`src/rtl/mips_muldiv_pkg.sv`:
```
// Shared encodings for the MIPS HI/LO multiply/divide unit.
package mips_muldiv_pkg;

  localparam int DEFAULT_XLEN = 32;

  typedef enum logic [1:0] {
    OP_MULT  = 2'd0,
    OP_MULTU = 2'd1,
    OP_DIV   = 2'd2,
    OP_DIVU  = 2'd3
  } op_e;

  typedef enum logic [1:0] {
    IDLE = 2'd0,
    CALC = 2'd1,
    FIX  = 2'd2
  } state_e;

endpackage

```
`src/rtl/mips_muldiv_unit.sv`:
```
// Iterative MULT/MULTU/DIV/DIVU engine owning the architectural HI/LO registers.
// state | meaning
// IDLE  | accepts start and MTHI/MTLO writes
// CALC  | one shift-add or restoring-divide step per cycle
// FIX   | sign correction and HI/LO writeback
module mips_muldiv_unit
  import mips_muldiv_pkg::*;
#(
  parameter int XLEN = DEFAULT_XLEN
) (
  input  logic            clk,
  input  logic            reset_n,
  input  logic            start,
  input  logic [1:0]      op,
  input  logic [XLEN-1:0] a,
  input  logic [XLEN-1:0] b,
  input  logic            hi_we,
  input  logic            lo_we,
  input  logic [XLEN-1:0] wdata,
  output logic            busy,
  output logic            done,
  output logic [XLEN-1:0] hi,
  output logic [XLEN-1:0] lo
);

  localparam int CW = $clog2(XLEN);

  state_e state, state_nxt;
  op_e    op_in;

  logic [CW-1:0]     count;
  logic              is_div, neg_res, neg_rem, div_zero;
  logic [XLEN-1:0]   operand, a_raw, rem;
  logic [2*XLEN-1:0] prod;

  logic              signed_in, a_neg, b_neg;
  logic [XLEN-1:0]   mag_a, mag_b;
  logic [XLEN:0]     add_sum, shifted;
  logic [XLEN-1:0]   diff;
  logic              ge;
  logic [2*XLEN-1:0] prod_fix;
  logic [XLEN-1:0]   quo_fix, rem_fix;

  assign op_in     = op_e'(op);
  assign signed_in = (op_in == OP_MULT) || (op_in == OP_DIV);
  assign a_neg     = signed_in & a[XLEN-1];
  assign b_neg     = signed_in & b[XLEN-1];
  assign mag_a     = a_neg ? -a : a;
  assign mag_b     = b_neg ? -b : b;

  // Multiply: product low half starts as the multiplier and shifts out LSB-first.
  assign add_sum = {1'b0, prod[2*XLEN-1:XLEN]} + (prod[0] ? {1'b0, operand} : '0);

  // Divide: prod low half holds the dividend, quotient bits shift in at the bottom.
  // The remainder stays below the divisor, so the truncated difference is exact when ge.
  assign shifted = {rem, prod[XLEN-1]};
  assign ge      = shifted >= {1'b0, operand};
  assign diff    = shifted[XLEN-1:0] - operand;

  assign prod_fix = neg_res ? -prod : prod;
  assign quo_fix  = neg_res ? -prod[XLEN-1:0] : prod[XLEN-1:0];
  assign rem_fix  = neg_rem ? -rem : rem;

  always_comb begin
    state_nxt = state;
    busy      = 1'b0;
    case (state)
      IDLE: if (start) state_nxt = CALC;
      CALC: begin
        busy = 1'b1;
        if (count == '0) state_nxt = FIX;
      end
      FIX: begin
        busy      = 1'b1;
        state_nxt = IDLE;
      end
      default: state_nxt = IDLE;
    endcase
  end

  always_ff @(posedge clk or negedge reset_n) begin
    if (!reset_n) begin
      state    <= IDLE;
      count    <= '0;
      hi       <= '0;
      lo       <= '0;
      done     <= 1'b0;
      prod     <= '0;
      rem      <= '0;
      operand  <= '0;
      a_raw    <= '0;
      is_div   <= 1'b0;
      neg_res  <= 1'b0;
      neg_rem  <= 1'b0;
      div_zero <= 1'b0;
    end else begin
      state <= state_nxt;
      done  <= (state == FIX);
      case (state)
        IDLE: begin
          if (hi_we) hi <= wdata;
          if (lo_we) lo <= wdata;
          if (start) begin
            count    <= CW'(XLEN - 1);
            prod     <= {{XLEN{1'b0}}, mag_a};
            rem      <= '0;
            operand  <= mag_b;
            a_raw    <= a;
            is_div   <= (op_in == OP_DIV) || (op_in == OP_DIVU);
            neg_res  <= a_neg ^ b_neg;
            neg_rem  <= a_neg;
            div_zero <= (b == '0);
          end
        end
        CALC: begin
          count <= count - 1'b1;
          if (is_div) begin
            rem  <= ge ? diff : shifted[XLEN-1:0];
            prod <= {prod[2*XLEN-1:XLEN], prod[XLEN-2:0], ge};
          end else begin
            prod <= {add_sum, prod[XLEN-1:1]};
          end
        end
        FIX: begin
          if (!is_div) begin
            hi <= prod_fix[2*XLEN-1:XLEN];
            lo <= prod_fix[XLEN-1:0];
          end else if (div_zero) begin
            hi <= a_raw;
            lo <= '1;
          end else begin
            hi <= rem_fix;
            lo <= quo_fix;
          end
        end
        default: ;
      endcase
    end
  end

endmodule

```
`config.mk`:
```
export PLATFORM = asap7
export DESIGN_NAME = mips_muldiv_unit
export DESIGN_NICKNAME = d
export VERILOG_FILES = /design/src/rtl/mips_muldiv_pkg.sv /design/src/rtl/mips_muldiv_unit.sv
export SDC_FILE = /design/constraint.sdc
export NUM_CORES = 1
export LEC_CHECK = 0
export BUFFER_PORTS_ARGS = -buffer_cell BUFx2_ASAP7_75t_R
export CAP_MARGIN = 20
export CELL_PAD_IN_SITES_DETAIL_PLACEMENT = 0
export CELL_PAD_IN_SITES_GLOBAL_PLACEMENT = 1
export CORE_ASPECT_RATIO = 0.75
export CORE_MARGIN = 2
export CORE_UTILIZATION = 53
export CORNER = TC
export CTS_CLUSTER_SIZE = 24
export DETAILED_ROUTE_END_ITERATION = 10
export GPL_TIMING_DRIVEN = 0
export HOLD_SLACK_MARGIN = 10.0
export PLACE_DENSITY_LB_ADDON = 0.1
export SKIP_CTS_REPAIR_TIMING = 1
export SKIP_LAST_GASP = 1
export SYNTH_ARGS = -nofsm -noshare
export SYNTH_HDL_FRONTEND = slang
export SYNTH_SLANG_ARGS = --single-unit
```
`constraint.sdc`:
```
# times in ps, capacitances in fF
create_clock -name clk -period 830 [get_ports clk]
set_input_delay 83 -clock clk [delete_from_list [all_inputs] [get_ports clk]]
set_output_delay 83 -clock clk [all_outputs]
set_load 1 [all_outputs]
```
==> metrics, run 1 <==
Pwr Density between 10000 and 15000 mW/mm²; synth top area cells DFFASRHQNx1, XNOR2x2, AO21x1; TritonRoute pass-1 iters 4; kind of critical path flip-flop to flip-flop; Critical Path Sink Type flip-flop; top cell type's share of synthesized area between 20% and 30%; Worst Tran Pin Value about 250 ps; Yosys reg bits about 240; M3 wire len 4180 µm; H-tree depth 1; DR WL/cell between 3 and 4 µm; DR vias/cell between 8 and 9; chip height roughly 25 µm; clk slew on worst S/H paths between 15 and 20 ps; sequential share of power roughly 20%; outcome finished clean; Final ANT Viol Nets 0; num rows 77; WL final ~9600 µm; via count around 26000; Filler cells 3280; CP max stage delay approximately 90 ps; largest area contributor in the netlist DFFASRHQNx1; clk_skew 9.48 ps; max-cap viol count 0; CTS Root Buffer Type BUFx8; Slew Limit Headroom 21.9%; WHS ~22 ps; Worst Path Required 894 ps; asr flop ratio synth between 90% and 100%; synth warn 1; count leader, synth AO21x1; Most Crowded Layer GR M2; die area between 800 and 900 µm²; startpoint types flip-flop; Seq/Total Area, Yosys between 20% and 30%; global-route wire length before repair approximately 14000 µm; gr usage total 13.7%; clock sink count around 240; Cell Area, Synth around 310 µm²; num ports 169; dominant synthesized flop cell DFFASRHQNx1; Nets approximately 3000; Placeable Area 583 µm²; switching share of power a little over two fifths; CTS max path bufs 3; worst-path fanout max 7; RSZ-0062 raised after global routing no; first-iteration detailed-routing DRC count 818; port buffer count approximately 170; antenna cells 0; Netlist cell types between 40 and 50; VDD IR max between 0.003 and 0.004 V; final hold violation count 0; die width between 30 and 40 µm; Worst Path Arrival around 580 ps; Synth Instances 2436; CTS tree built; Setup WS post-layout slightly above 300 ps; GR Util M3 25.3%; slowest stage cell, crit path DFFASRHQNx1; Max Freq 1930 MHz; share of layout cells above drive strength 1 around 41%; Starting Density 53.8%; hold crit path type primary input to flip-flop; NetSw between 1.5 and 2 mW; Final Max Slew Viols 0; global-route M4 utilization under 10%; Syn Area/Cell around 0.13 µm²; Global Route M2 Usage a little over a third; setup_tns 0 ps; final period utilization between 60% and 70%; P_int approximately 2.0 mW; Final Wtd Congestion between 0.6 and 0.7; Area Growth Syn to Fin 11.4%; P_leak between 200 and 300 nW; CTS buffer count 16; synth cell count leaders AO21x1, XNOR2x2, DFFASRHQNx1; largest net degree at the start of global routing roughly 90; M2 Routed Length around 3600 µm; vias in the first global route between 20000 and 25000; Top cell by count, worst path AND5x1; CP Cell Sequence AND5x1 -> AND5x2 -> AND5x1 -> AND5x1 -> AND5x1 -> AND2x2 -> AND4x1 -> OR2x2 -> XNOR2x2 -> AOI211x1; combinational fraction of design power between 70 and 80%; DRC errors left 0; M4 routed WL between 1500 and 2000 µm; pre-CTS setup slack ~290 ps; hpwl dp around 7700 µm; Skew-Pair Late Insertion Delay about 89 ps; Tmin final 518 ps; Overflow after GRT 0; endpoints failing setup 0; Clock Power Share 8.0%
## layer usage
metal,share of wire (%),vias to the layer above
M1,-,9045
M2,37,14500
M3,44,2386
M4,16,223
M5,2.6,12
M6,0.25,0
M7,0,-
## layout make-up
| type | instances | area [µm²] | share of cell area, % |
|---|---|---|---|
| well taps | 193 | 5.63 | 1.61 |
| plain buffers | 204 | 15.1 | 4.33 |
| repair buffers | 173 | 13.4 | 3.85 |
| clock inverters | 3 | 0.262 | 0.0751 |
| tie cells | 236 | 10.3 | 2.95 |
| clock buffers | 25 | 6.20 | 1.77 |
| multi-input cells | 1816 | 201 | 57.6 |
| flip-flops and latches | 236 | 89.5 | 25.6 |
| inverters | 179 | 7.83 | 2.24 |
## cells in the final DEF (no fill, tap or decap), types with 3 or more instances in the layout
master / instances
BUFx3: 5
OA31x2: 7
NAND2x1: 93
OA211x2: 94
INVx1: 179
OAI21x1: 27
OR5x1: 6
AOI211x1: 7
BUFx16f: 14
AO21x1: 307
OA21x2: 102
BUFx2: 369
AOI22x1: 35
AO221x1: 17
MAJx2: 40
AO211x2: 7
AND5x1: 21
BUFx10: 3
OR2x2: 74
XOR2x2: 43
AO32x1: 39
AOI21x1: 48
NAND3x1: 3
NOR2x1: 166
AO22x1: 11
OAI22x1: 33
OR4x1: 13
AO31x2: 3
XNOR2x2: 245
OA222x2: 8
OR3x1: 71
DFFASRHQNx1: 236
AND3x1: 93
AND4x1: 44
AND2x2: 146
BUFx8: 6
TIEHIx1: 236
## registers in the layout, summed over array words and instances, names as in the netlist, 2 cells and up
register	cells
rem	32
operand	32
hi	32
state	2
prod	64
count	5
a_raw	32
lo	32
## kinds of logic (layout without fill, tap and decap cells)
logic type      Yosys count  after routing  synth area share (%)
compound gates          748            748                  26.2
flops                   236            236                  28.5
xor+xnor                290            290                  14.8
other cells               1            236                0.0139
simple gates            737            737                  21.3
fa+ha+maj                41             41                  1.74
buf+inv                 383            584                  7.31
## metrics by stage
stage               power (mW)  cells  util (%)  cell area, µm²
detailed placement        3.25   3034      58.8             343
CTS                       3.54   3062      60.0             349
global placement          3.23   3032      58.7             342
finish                    3.57   3065      60.0             350
global route              3.67   3065      60.0             350
floorplan                 2.84   2671         -             324
## path summary, 6_finish.rpt
check / start / end / slack, ps / depth (start not counted)
max: prod[8]$_DFFE_PN0P_ / hi[31]$_DFFE_PN0P_ / 312 / 10
min: a[7] / a_raw[7]$_DFFE_PN0P_ / 22 / 2
max reg2reg: prod[8]$_DFFE_PN0P_ / hi[31]$_DFFE_PN0P_ / 312 / 10
min reg2reg: count[2]$_DFFE_PN0P_ / count[2]$_DFFE_PN0P_ / 69 / 1
max in group asynchronous: reset_n / a_raw[15]$_DFFE_PN0P_ / 600 / 4
min in group asynchronous: reset_n / prod[53]$_DFFE_PN0P_ / 26 / 3
## power by group through the flow
stage,Combinational [mW],Clock [mW],Sequential (mW)
finish,2.57,0.285,0.713
detailed placement,2.54,0,0.716
global placement,2.52,0,0.717
floorplan,2.15,0,0.686
CTS,2.54,0.285,0.709
global route,2.66,0.296,0.720
## critical path: cells and delay by family, from the launching register on
family	cells	cell delay, ps
xor gates and xnor gates	1	36
AOI/OAI and AO/OA	1	15
and+or+nand+nor	8	351
DFF	1	90
Note: power is estimated with default switching activity, not from simulation.
==> run 2: changes to the inputs <==
--- a/config.mk
+++ b/config.mk
@@ -11,7 +11,7 @@
 export CELL_PAD_IN_SITES_GLOBAL_PLACEMENT = 1
 export CORE_ASPECT_RATIO = 0.75
 export CORE_MARGIN = 2
-export CORE_UTILIZATION = 53
+export CORE_UTILIZATION = 50
 export CORNER = TC
 export CTS_CLUSTER_SIZE = 24
 export DETAILED_ROUTE_END_ITERATION = 10
==> constraint.sdc (replaced) <==
# times in ps, capacitances in fF
create_clock -name clk -period 530 [get_ports clk]
set_input_delay 53 -clock clk [delete_from_list [all_inputs] [get_ports clk]]
set_output_delay 53 -clock clk [all_outputs]
set_load 1 [all_outputs]
==> run 2 against run 1 <==
Wire length rose by 3.4%. Combinational power rose by 58%. Worst hold slack got worse by 12 ps. Sequential share of layout area fell by 0.53 points. Worst setup slack got worse by 300 ps. Fmax rose by 0.11%. Total power rose by 57%. Cell area rose by 2.1%. First-iteration DRC count fell by 6.2%. Flip-flop and latch count did not move. Sequential power rose by 57%. Cell count rose by 3.5%. Critical path type unchanged.
==> metrics, run 2 (same netlist as run 1, synthesis figures left out) <==
startpoint types flip-flop (unchanged); global-route wire length before repair 13900 µm (was 13700 µm); Slew Limit Headroom 48.0% (was 21.9%); share of layout cells above drive strength 1 43.1% (was 41.1%); r2r endpoint hi[31]$_DFFE_PN0P_ (unchanged); Worst Path Required 595 ps (was 894 ps); Reg with most FFs prod (unchanged); WL final 9900 µm (was 9580 µm); placed cells 3039 (was 3034); kind of critical path flip-flop to flip-flop (unchanged); P_leak 263 nW (was 256 nW); H-tree depth 1 (unchanged); Filler cells 3467 (was 3280); Starting Density 51.0% (was 53.8%); antenna cells 0 (unchanged); flop-to-flop setup slack 12 ps (was 312 ps); most common cell after layout, fill and taps aside BUFx2 (unchanged); Placeable Area 615 µm² (was 583 µm²); port buffer count 168 (unchanged); Skew-Pair Late Insertion Delay 89 ps (about the same); first-iteration detailed-routing DRC count 767 (was 818); worst-path fanout max 7 (unchanged); hold crit path type primary input to flip-flop (unchanged); chip height 25.7 µm (was 25.1 µm); Final Wtd Congestion 0.638 (was 0.654); Worst Tran Pin Value 166 ps (was 250 ps); DRC errors left 0 (unchanged); CTS max path bufs 3 (unchanged); via count 26500 (was 26200); final hold violation count 0 (unchanged); CTS buffer count 16 (unchanged); largest net degree at the start of global routing 94 (was 89); delay-heaviest family, CP simple AND/OR/NAND/NOR gates (unchanged); Pwr Density 15700 mW/mm² (was 10200 mW/mm²); R2R cell count 10 (unchanged); clk slew on worst S/H paths 20 ps (was 16 ps); max reg flops 64 (unchanged); CTS Root Buffer Type BUFx8 (unchanged); RSZ-0062 raised after global routing no (unchanged); num rows 79 (was 77); vias in the first global route 22200 (was 22000); most frequent cells in the layout BUFx2, AO21x1, XNOR2x2 (unchanged); worst path bufs/invs 0 (unchanged); post-route insts no fill 3171 (was 3065); VDD IR max 0.00433 V (was 0.00313 V); placed instance area 343 µm² (about the same); Final ANT Viol Nets 0 (unchanged); die width 32.9 µm (was 32.1 µm); Max Freq 1930 MHz (about the same); Area Growth Syn to Fin 13.8% (was 11.4%); CP Cell Sequence AND5x1 -> AND5x2 -> AND5x1 -> AND5x1 -> AND5x1 -> AND2x2 -> AND4x1 -> OR2x2 -> XNOR2x2 -> AOI211x1 (unchanged); gr usage total 13.3% (was 13.7%); critical path endpoint hi[31]$_DFFE_PN0P_ (unchanged); clock sink count 236 (unchanged); WHS 10.6 ps (was 22.2 ps); num ports 169 (unchanged); Crit Reg-Reg Startpoint prod[8]$_DFFE_PN0P_ (unchanged); die area 846 µm² (was 805 µm²); WP depth 10 (unchanged); Top cell by count, worst path AND5x1 (unchanged); Overflow after GRT 0 (unchanged); Critical Path Sink Type flip-flop (unchanged); TritonRoute pass-1 iters 4 (unchanged); slowest stage cell, crit path DFFASRHQNx1 (unchanged); CTS tree built (unchanged); max-cap viol count 0 (unchanged); clk_skew 8.77 ps (was 9.48 ps); hpwl dp 7860 µm (was 7740 µm); Tmin final 518 ps (about the same); CP max stage delay 91 ps (was 90 ps); Worst Path Arrival 582 ps (about the same); Final Max Slew Viols 0 (unchanged); Critical Path Source prod[8]$_DFFE_PN0P_ (unchanged); final core occ 58.0% (was 60.0%); DR vias/cell 8.37 (was 8.54); outcome finished clean (unchanged); DR WL/cell 3.12 µm (about the same); final period utilization 97.7% (was 62.4%); Nets 3067 (was 2966); setup_tns 0 ps (unchanged); endpoints failing setup 0 (unchanged); Finished Cell Area 357 µm² (was 350 µm²)
[run 2: cell types whose count changed in the layout (fill, tap and decap cells not counted)]
cell,before,now
BUFx2,369,467
BUFx10,3,1
BUFx8,6,8
INVx3,2,4
INVx4,0,2
INVx6,1,0
[run 2: worst min path at each step]
stage	endpoint	start	cells after the start	slack, ps
floorplan	a_raw[0]$_DFFE_PN0P_	reset_n	0	32
global placement	count[2]$_DFFE_PN0P_	count[2]$_DFFE_PN0P_	1	67
detailed placement	lo[14]$_DFFE_PN0P_	reset_n	1	64
CTS	lo[14]$_DFFE_PN0P_	reset_n	1	-33
global route	a_raw[20]$_DFFE_PN0P_	a[20]	3	10
finish	operand[23]$_DFFE_PN0P_	b[23]	3	11
[run 2: report_power, final]
part | leakage [nW] | switching, mW | internal, mW
Sequential | 41.6 | 0.216 | 0.902
Combinational | 212 | 1.99 | 2.06
Clock | 9.48 | 0.208 | 0.233
[run 2: worst register-to-register path: stages (launching register included)]
cell         delay, ps
DFFASRHQNx1         91
AND5x1              66
AND5x2              55
AND5x1              53
AND5x1              54
AND5x1              49
AND2x2              27
AND4x1              31
OR2x2               20
XNOR2x2             35
AOI211x1            14
[run 2: cell type report]
| type | instances | area [µm²] | share of cell area (%) |
|---|---|---|---|
| Multi-Input combinational cell | 1816 | 201 | 56.4 |
| Sequential cell | 236 | 89.5 | 25.1 |
| Timing Repair Buffer | 274 | 20.9 | 5.86 |
| Buffer | 204 | 15.1 | 4.24 |
| Tie cell | 236 | 10.3 | 2.89 |
| Inverter | 179 | 7.83 | 2.19 |
| Clock buffer | 22 | 5.82 | 1.63 |
| Tap cell | 198 | 5.77 | 1.62 |
| Clock inverter | 6 | 0.467 | 0.131 |
[run 2: through the flow]
step                setup slack [ps]  power [mW]
floorplan                       65.7        4.44
global placement               -6.46        5.07
detailed placement              15.4        5.10
CTS                             16.7        5.54
global route                    3.77        5.76
finish                          12.4        5.61
[run 2: layer usage]
metal | vias to the layer above | global-route usage [%] | wire (µm)
M7 | - | 0 | 0
M6 | 0 | 0.488 | 43
M5 | 20 | 1.91 | 243
M4 | 239 | 5.43 | 1600
M3 | 2352 | 23.9 | 4310
M2 | 14700 | 33.8 | 3710
M1 | 9248 | - | -
==> run 3: changes to the inputs <==
--- a/config.mk
+++ b/config.mk
@@ -7,7 +7,7 @@
 export LEC_CHECK = 0
 export BUFFER_PORTS_ARGS = -buffer_cell BUFx2_ASAP7_75t_R
 export CAP_MARGIN = 20
-export CELL_PAD_IN_SITES_DETAIL_PLACEMENT = 0
+export CELL_PAD_IN_SITES_DETAIL_PLACEMENT = 1
 export CELL_PAD_IN_SITES_GLOBAL_PLACEMENT = 1
 export CORE_ASPECT_RATIO = 0.75
 export CORE_MARGIN = 2
==> run 3 against run 2 <==
Clock power up 2%. Global-route usage increased by 0.54 points. Via count rose by 0.93%. Worst hold slack gained 0.094 ps. Worst setup slack worse by 6.6 ps. Fmax is 1.3% lower. Count of clock-buffer cells in the layout rose by 1. Critical path type unchanged. Largest power group unchanged. Highest routed layer unchanged.
==> metrics, run 3 (same netlist as run 1, synthesis figures left out) <==
Final Max Slew Viols 0 (unchanged); r2r endpoint hi[31]$_DFFE_PN0P_ (unchanged); num ports 169 (unchanged); CP max stage delay 94 ps (was 91 ps); WL final 10300 µm (was 9900 µm); Overflow after GRT 0 (unchanged); Setup WS post-layout 5.84 ps (was 12.4 ps); Starting Density 51.0% (unchanged); Worst Path Arrival 589 ps (was 582 ps); CTS Root Buffer Type BUFx8 (unchanged); num rows 79 (unchanged); critical path endpoint hi[31]$_DFFE_PN0P_ (unchanged); die area 846 µm² (unchanged); share of layout cells above drive strength 1 42.9% (was 43.1%); Pwr Density 15800 mW/mm² (was 15700 mW/mm²); gr usage total 13.8% (was 13.3%); Placeable Area 615 µm² (unchanged); Skew-Pair Late Insertion Delay 90 ps (was 89 ps); max reg flops 64 (unchanged); Top cell by count, worst path AND5x1 (unchanged); first-iteration detailed-routing DRC count 762 (was 767); VDD IR max 0.00436 V (was 0.00433 V); Critical Path Sink Type flip-flop (unchanged); Final Wtd Congestion 0.638 (unchanged); final core occ 57.9% (was 58.0%); TritonRoute pass-1 iters 5 (was 4); WP depth 10 (unchanged); Slew Limit Headroom 15.7% (was 48.0%); R2R cell count 10 (unchanged); RSZ-0062 raised after global routing no (unchanged); Crit Reg-Reg Startpoint prod[8]$_DFFE_PN0P_ (unchanged); final period utilization 98.9% (was 97.7%); Finished Cell Area 356 µm² (was 357 µm²); chip height 25.7 µm (unchanged); flop-to-flop setup slack 6 ps (was 12 ps); DRC errors left 0 (unchanged); slowest stage cell, crit path DFFASRHQNx1 (unchanged); CTS buffer count 16 (unchanged); pre-CTS setup slack 14.3 ps (was 15.4 ps); worst-path fanout max 7 (unchanged); P_leak 263 nW (about the same); Final ANT Viol Nets 0 (unchanged); placed instance area 343 µm² (unchanged); hold crit path type primary input to flip-flop (unchanged); clk_skew 9.76 ps (was 8.77 ps); max-cap viol count 0 (unchanged); largest net degree at the start of global routing 94 (unchanged); startpoint types flip-flop (unchanged); Nets 3054 (was 3067); DR WL/cell 3.26 µm (was 3.12 µm); Worst Tran Pin Value 270 ps (was 166 ps); Reg with most FFs prod (unchanged); port buffer count 168 (unchanged); Area Growth Syn to Fin 13.6% (was 13.8%); clock sink count 236 (unchanged); kind of critical path flip-flop to flip-flop (unchanged); H-tree depth 1 (unchanged); die width 32.9 µm (unchanged); delay-heaviest family, CP simple AND/OR/NAND/NOR gates (unchanged); final hold violation count 0 (unchanged); antenna cells 0 (unchanged); via count 26800 (was 26500); Worst Path Required 595 ps (about the same); outcome finished clean (unchanged); CP Cell Sequence AND5x1 -> AND5x2 -> AND5x1 -> AND5x1 -> AND5x1 -> AND2x2 -> AND4x1 -> OR2x2 -> XNOR2x2 -> AOI211x1 (unchanged); endpoints failing setup 0 (unchanged); worst path bufs/invs 0 (unchanged); global-route wire length before repair 14500 µm (was 13900 µm); Tmin final 524 ps (was 518 ps); DR vias/cell 8.48 (was 8.37); hpwl dp 8200 µm (was 7860 µm); vias in the first global route 23200 (was 22200); clk slew on worst S/H paths 19 ps (was 20 ps); CTS tree built (unchanged); CTS max path bufs 3 (unchanged); most common cell after layout, fill and taps aside BUFx2 (unchanged); Max Freq 1910 MHz (was 1930 MHz); most frequent cells in the layout BUFx2, AO21x1, XNOR2x2 (unchanged); Critical Path Source prod[8]$_DFFE_PN0P_ (unchanged)
-- run 3: cell count changes in the layout (fill, tap and decap cells not counted), sizes merged --
cell	previous run	this run
BUF	500	488
CKINVDC	0	1
INV	185	183
-- run 3: worst min-delay path by stage --
stage,end,depth (start not counted),slack (ps),start
floorplan,a_raw[0]$_DFFE_PN0P_,0,32,reset_n
global placement,count[2]$_DFFE_PN0P_,1,67,count[2]$_DFFE_PN0P_
detailed placement,lo[14]$_DFFE_PN0P_,1,65,reset_n
CTS,lo[14]$_DFFE_PN0P_,1,-33,reset_n
global route,operand[24]$_DFFE_PN0P_,4,10,b[24]
finish,a_raw[18]$_DFFE_PN0P_,3,11,a[18]
-- run 3: power by group --
part,internal [mW],switching (mW),leakage (nW)
Clock,0.239,0.212,9.76
Sequential,0.901,0.220,41.6
Combinational,2.06,2.01,211
Total,3.20,2.44,263
-- run 3: worst register-to-register path, delay by kind of cell (launching register included) --
family	cells	stage delay, ps
compound gates	1	14
xor+xnor	1	35
flops	1	94
simple gates	8	355
-- run 3: cell type report --
type | count | area [µm²]
inverter | 179 | 7.83
tap | 198 | 5.77
buffer | 204 | 15.1
fill | 4613 | 259
timing repair buffer | 261 | 20.0
clock inverter | 5 | 0.671
tie | 236 | 10.3
clock buffer | 23 | 5.96
multi-input combinational | 1816 | 201
sequential | 236 | 89.5
-- run 3: metrics by stage --
| stage | hold WS [ps] | std cells | total power, mW | TNS (ps) |
|---|---|---|---|---|
| after floorplan | 31.8 | 2671 | 4.44 | 0 |
| after global placement | 67.0 | 3037 | 5.07 | -171 |
| after detailed placement | 64.8 | 3039 | 5.12 | 0 |
| after CTS | -32.7 | 3067 | 5.57 | 0 |
| after global routing | 10.1 | 3158 | 5.80 | 0 |
| final | 10.7 | 3158 | 5.64 | 0 |
-- run 3: layer usage --
layer	routed length [µm]	GRT usage [%]	vias up	part of all wire, %
M4	1590	5.71	222	15
M7	0	0	-	0
M3	4630	25.8	2241	45
M1	-	-	9221	-
M5	234	1.82	12	2.3
M6	36	0.330	0	0.35
M2	3810	34.2	15100	37
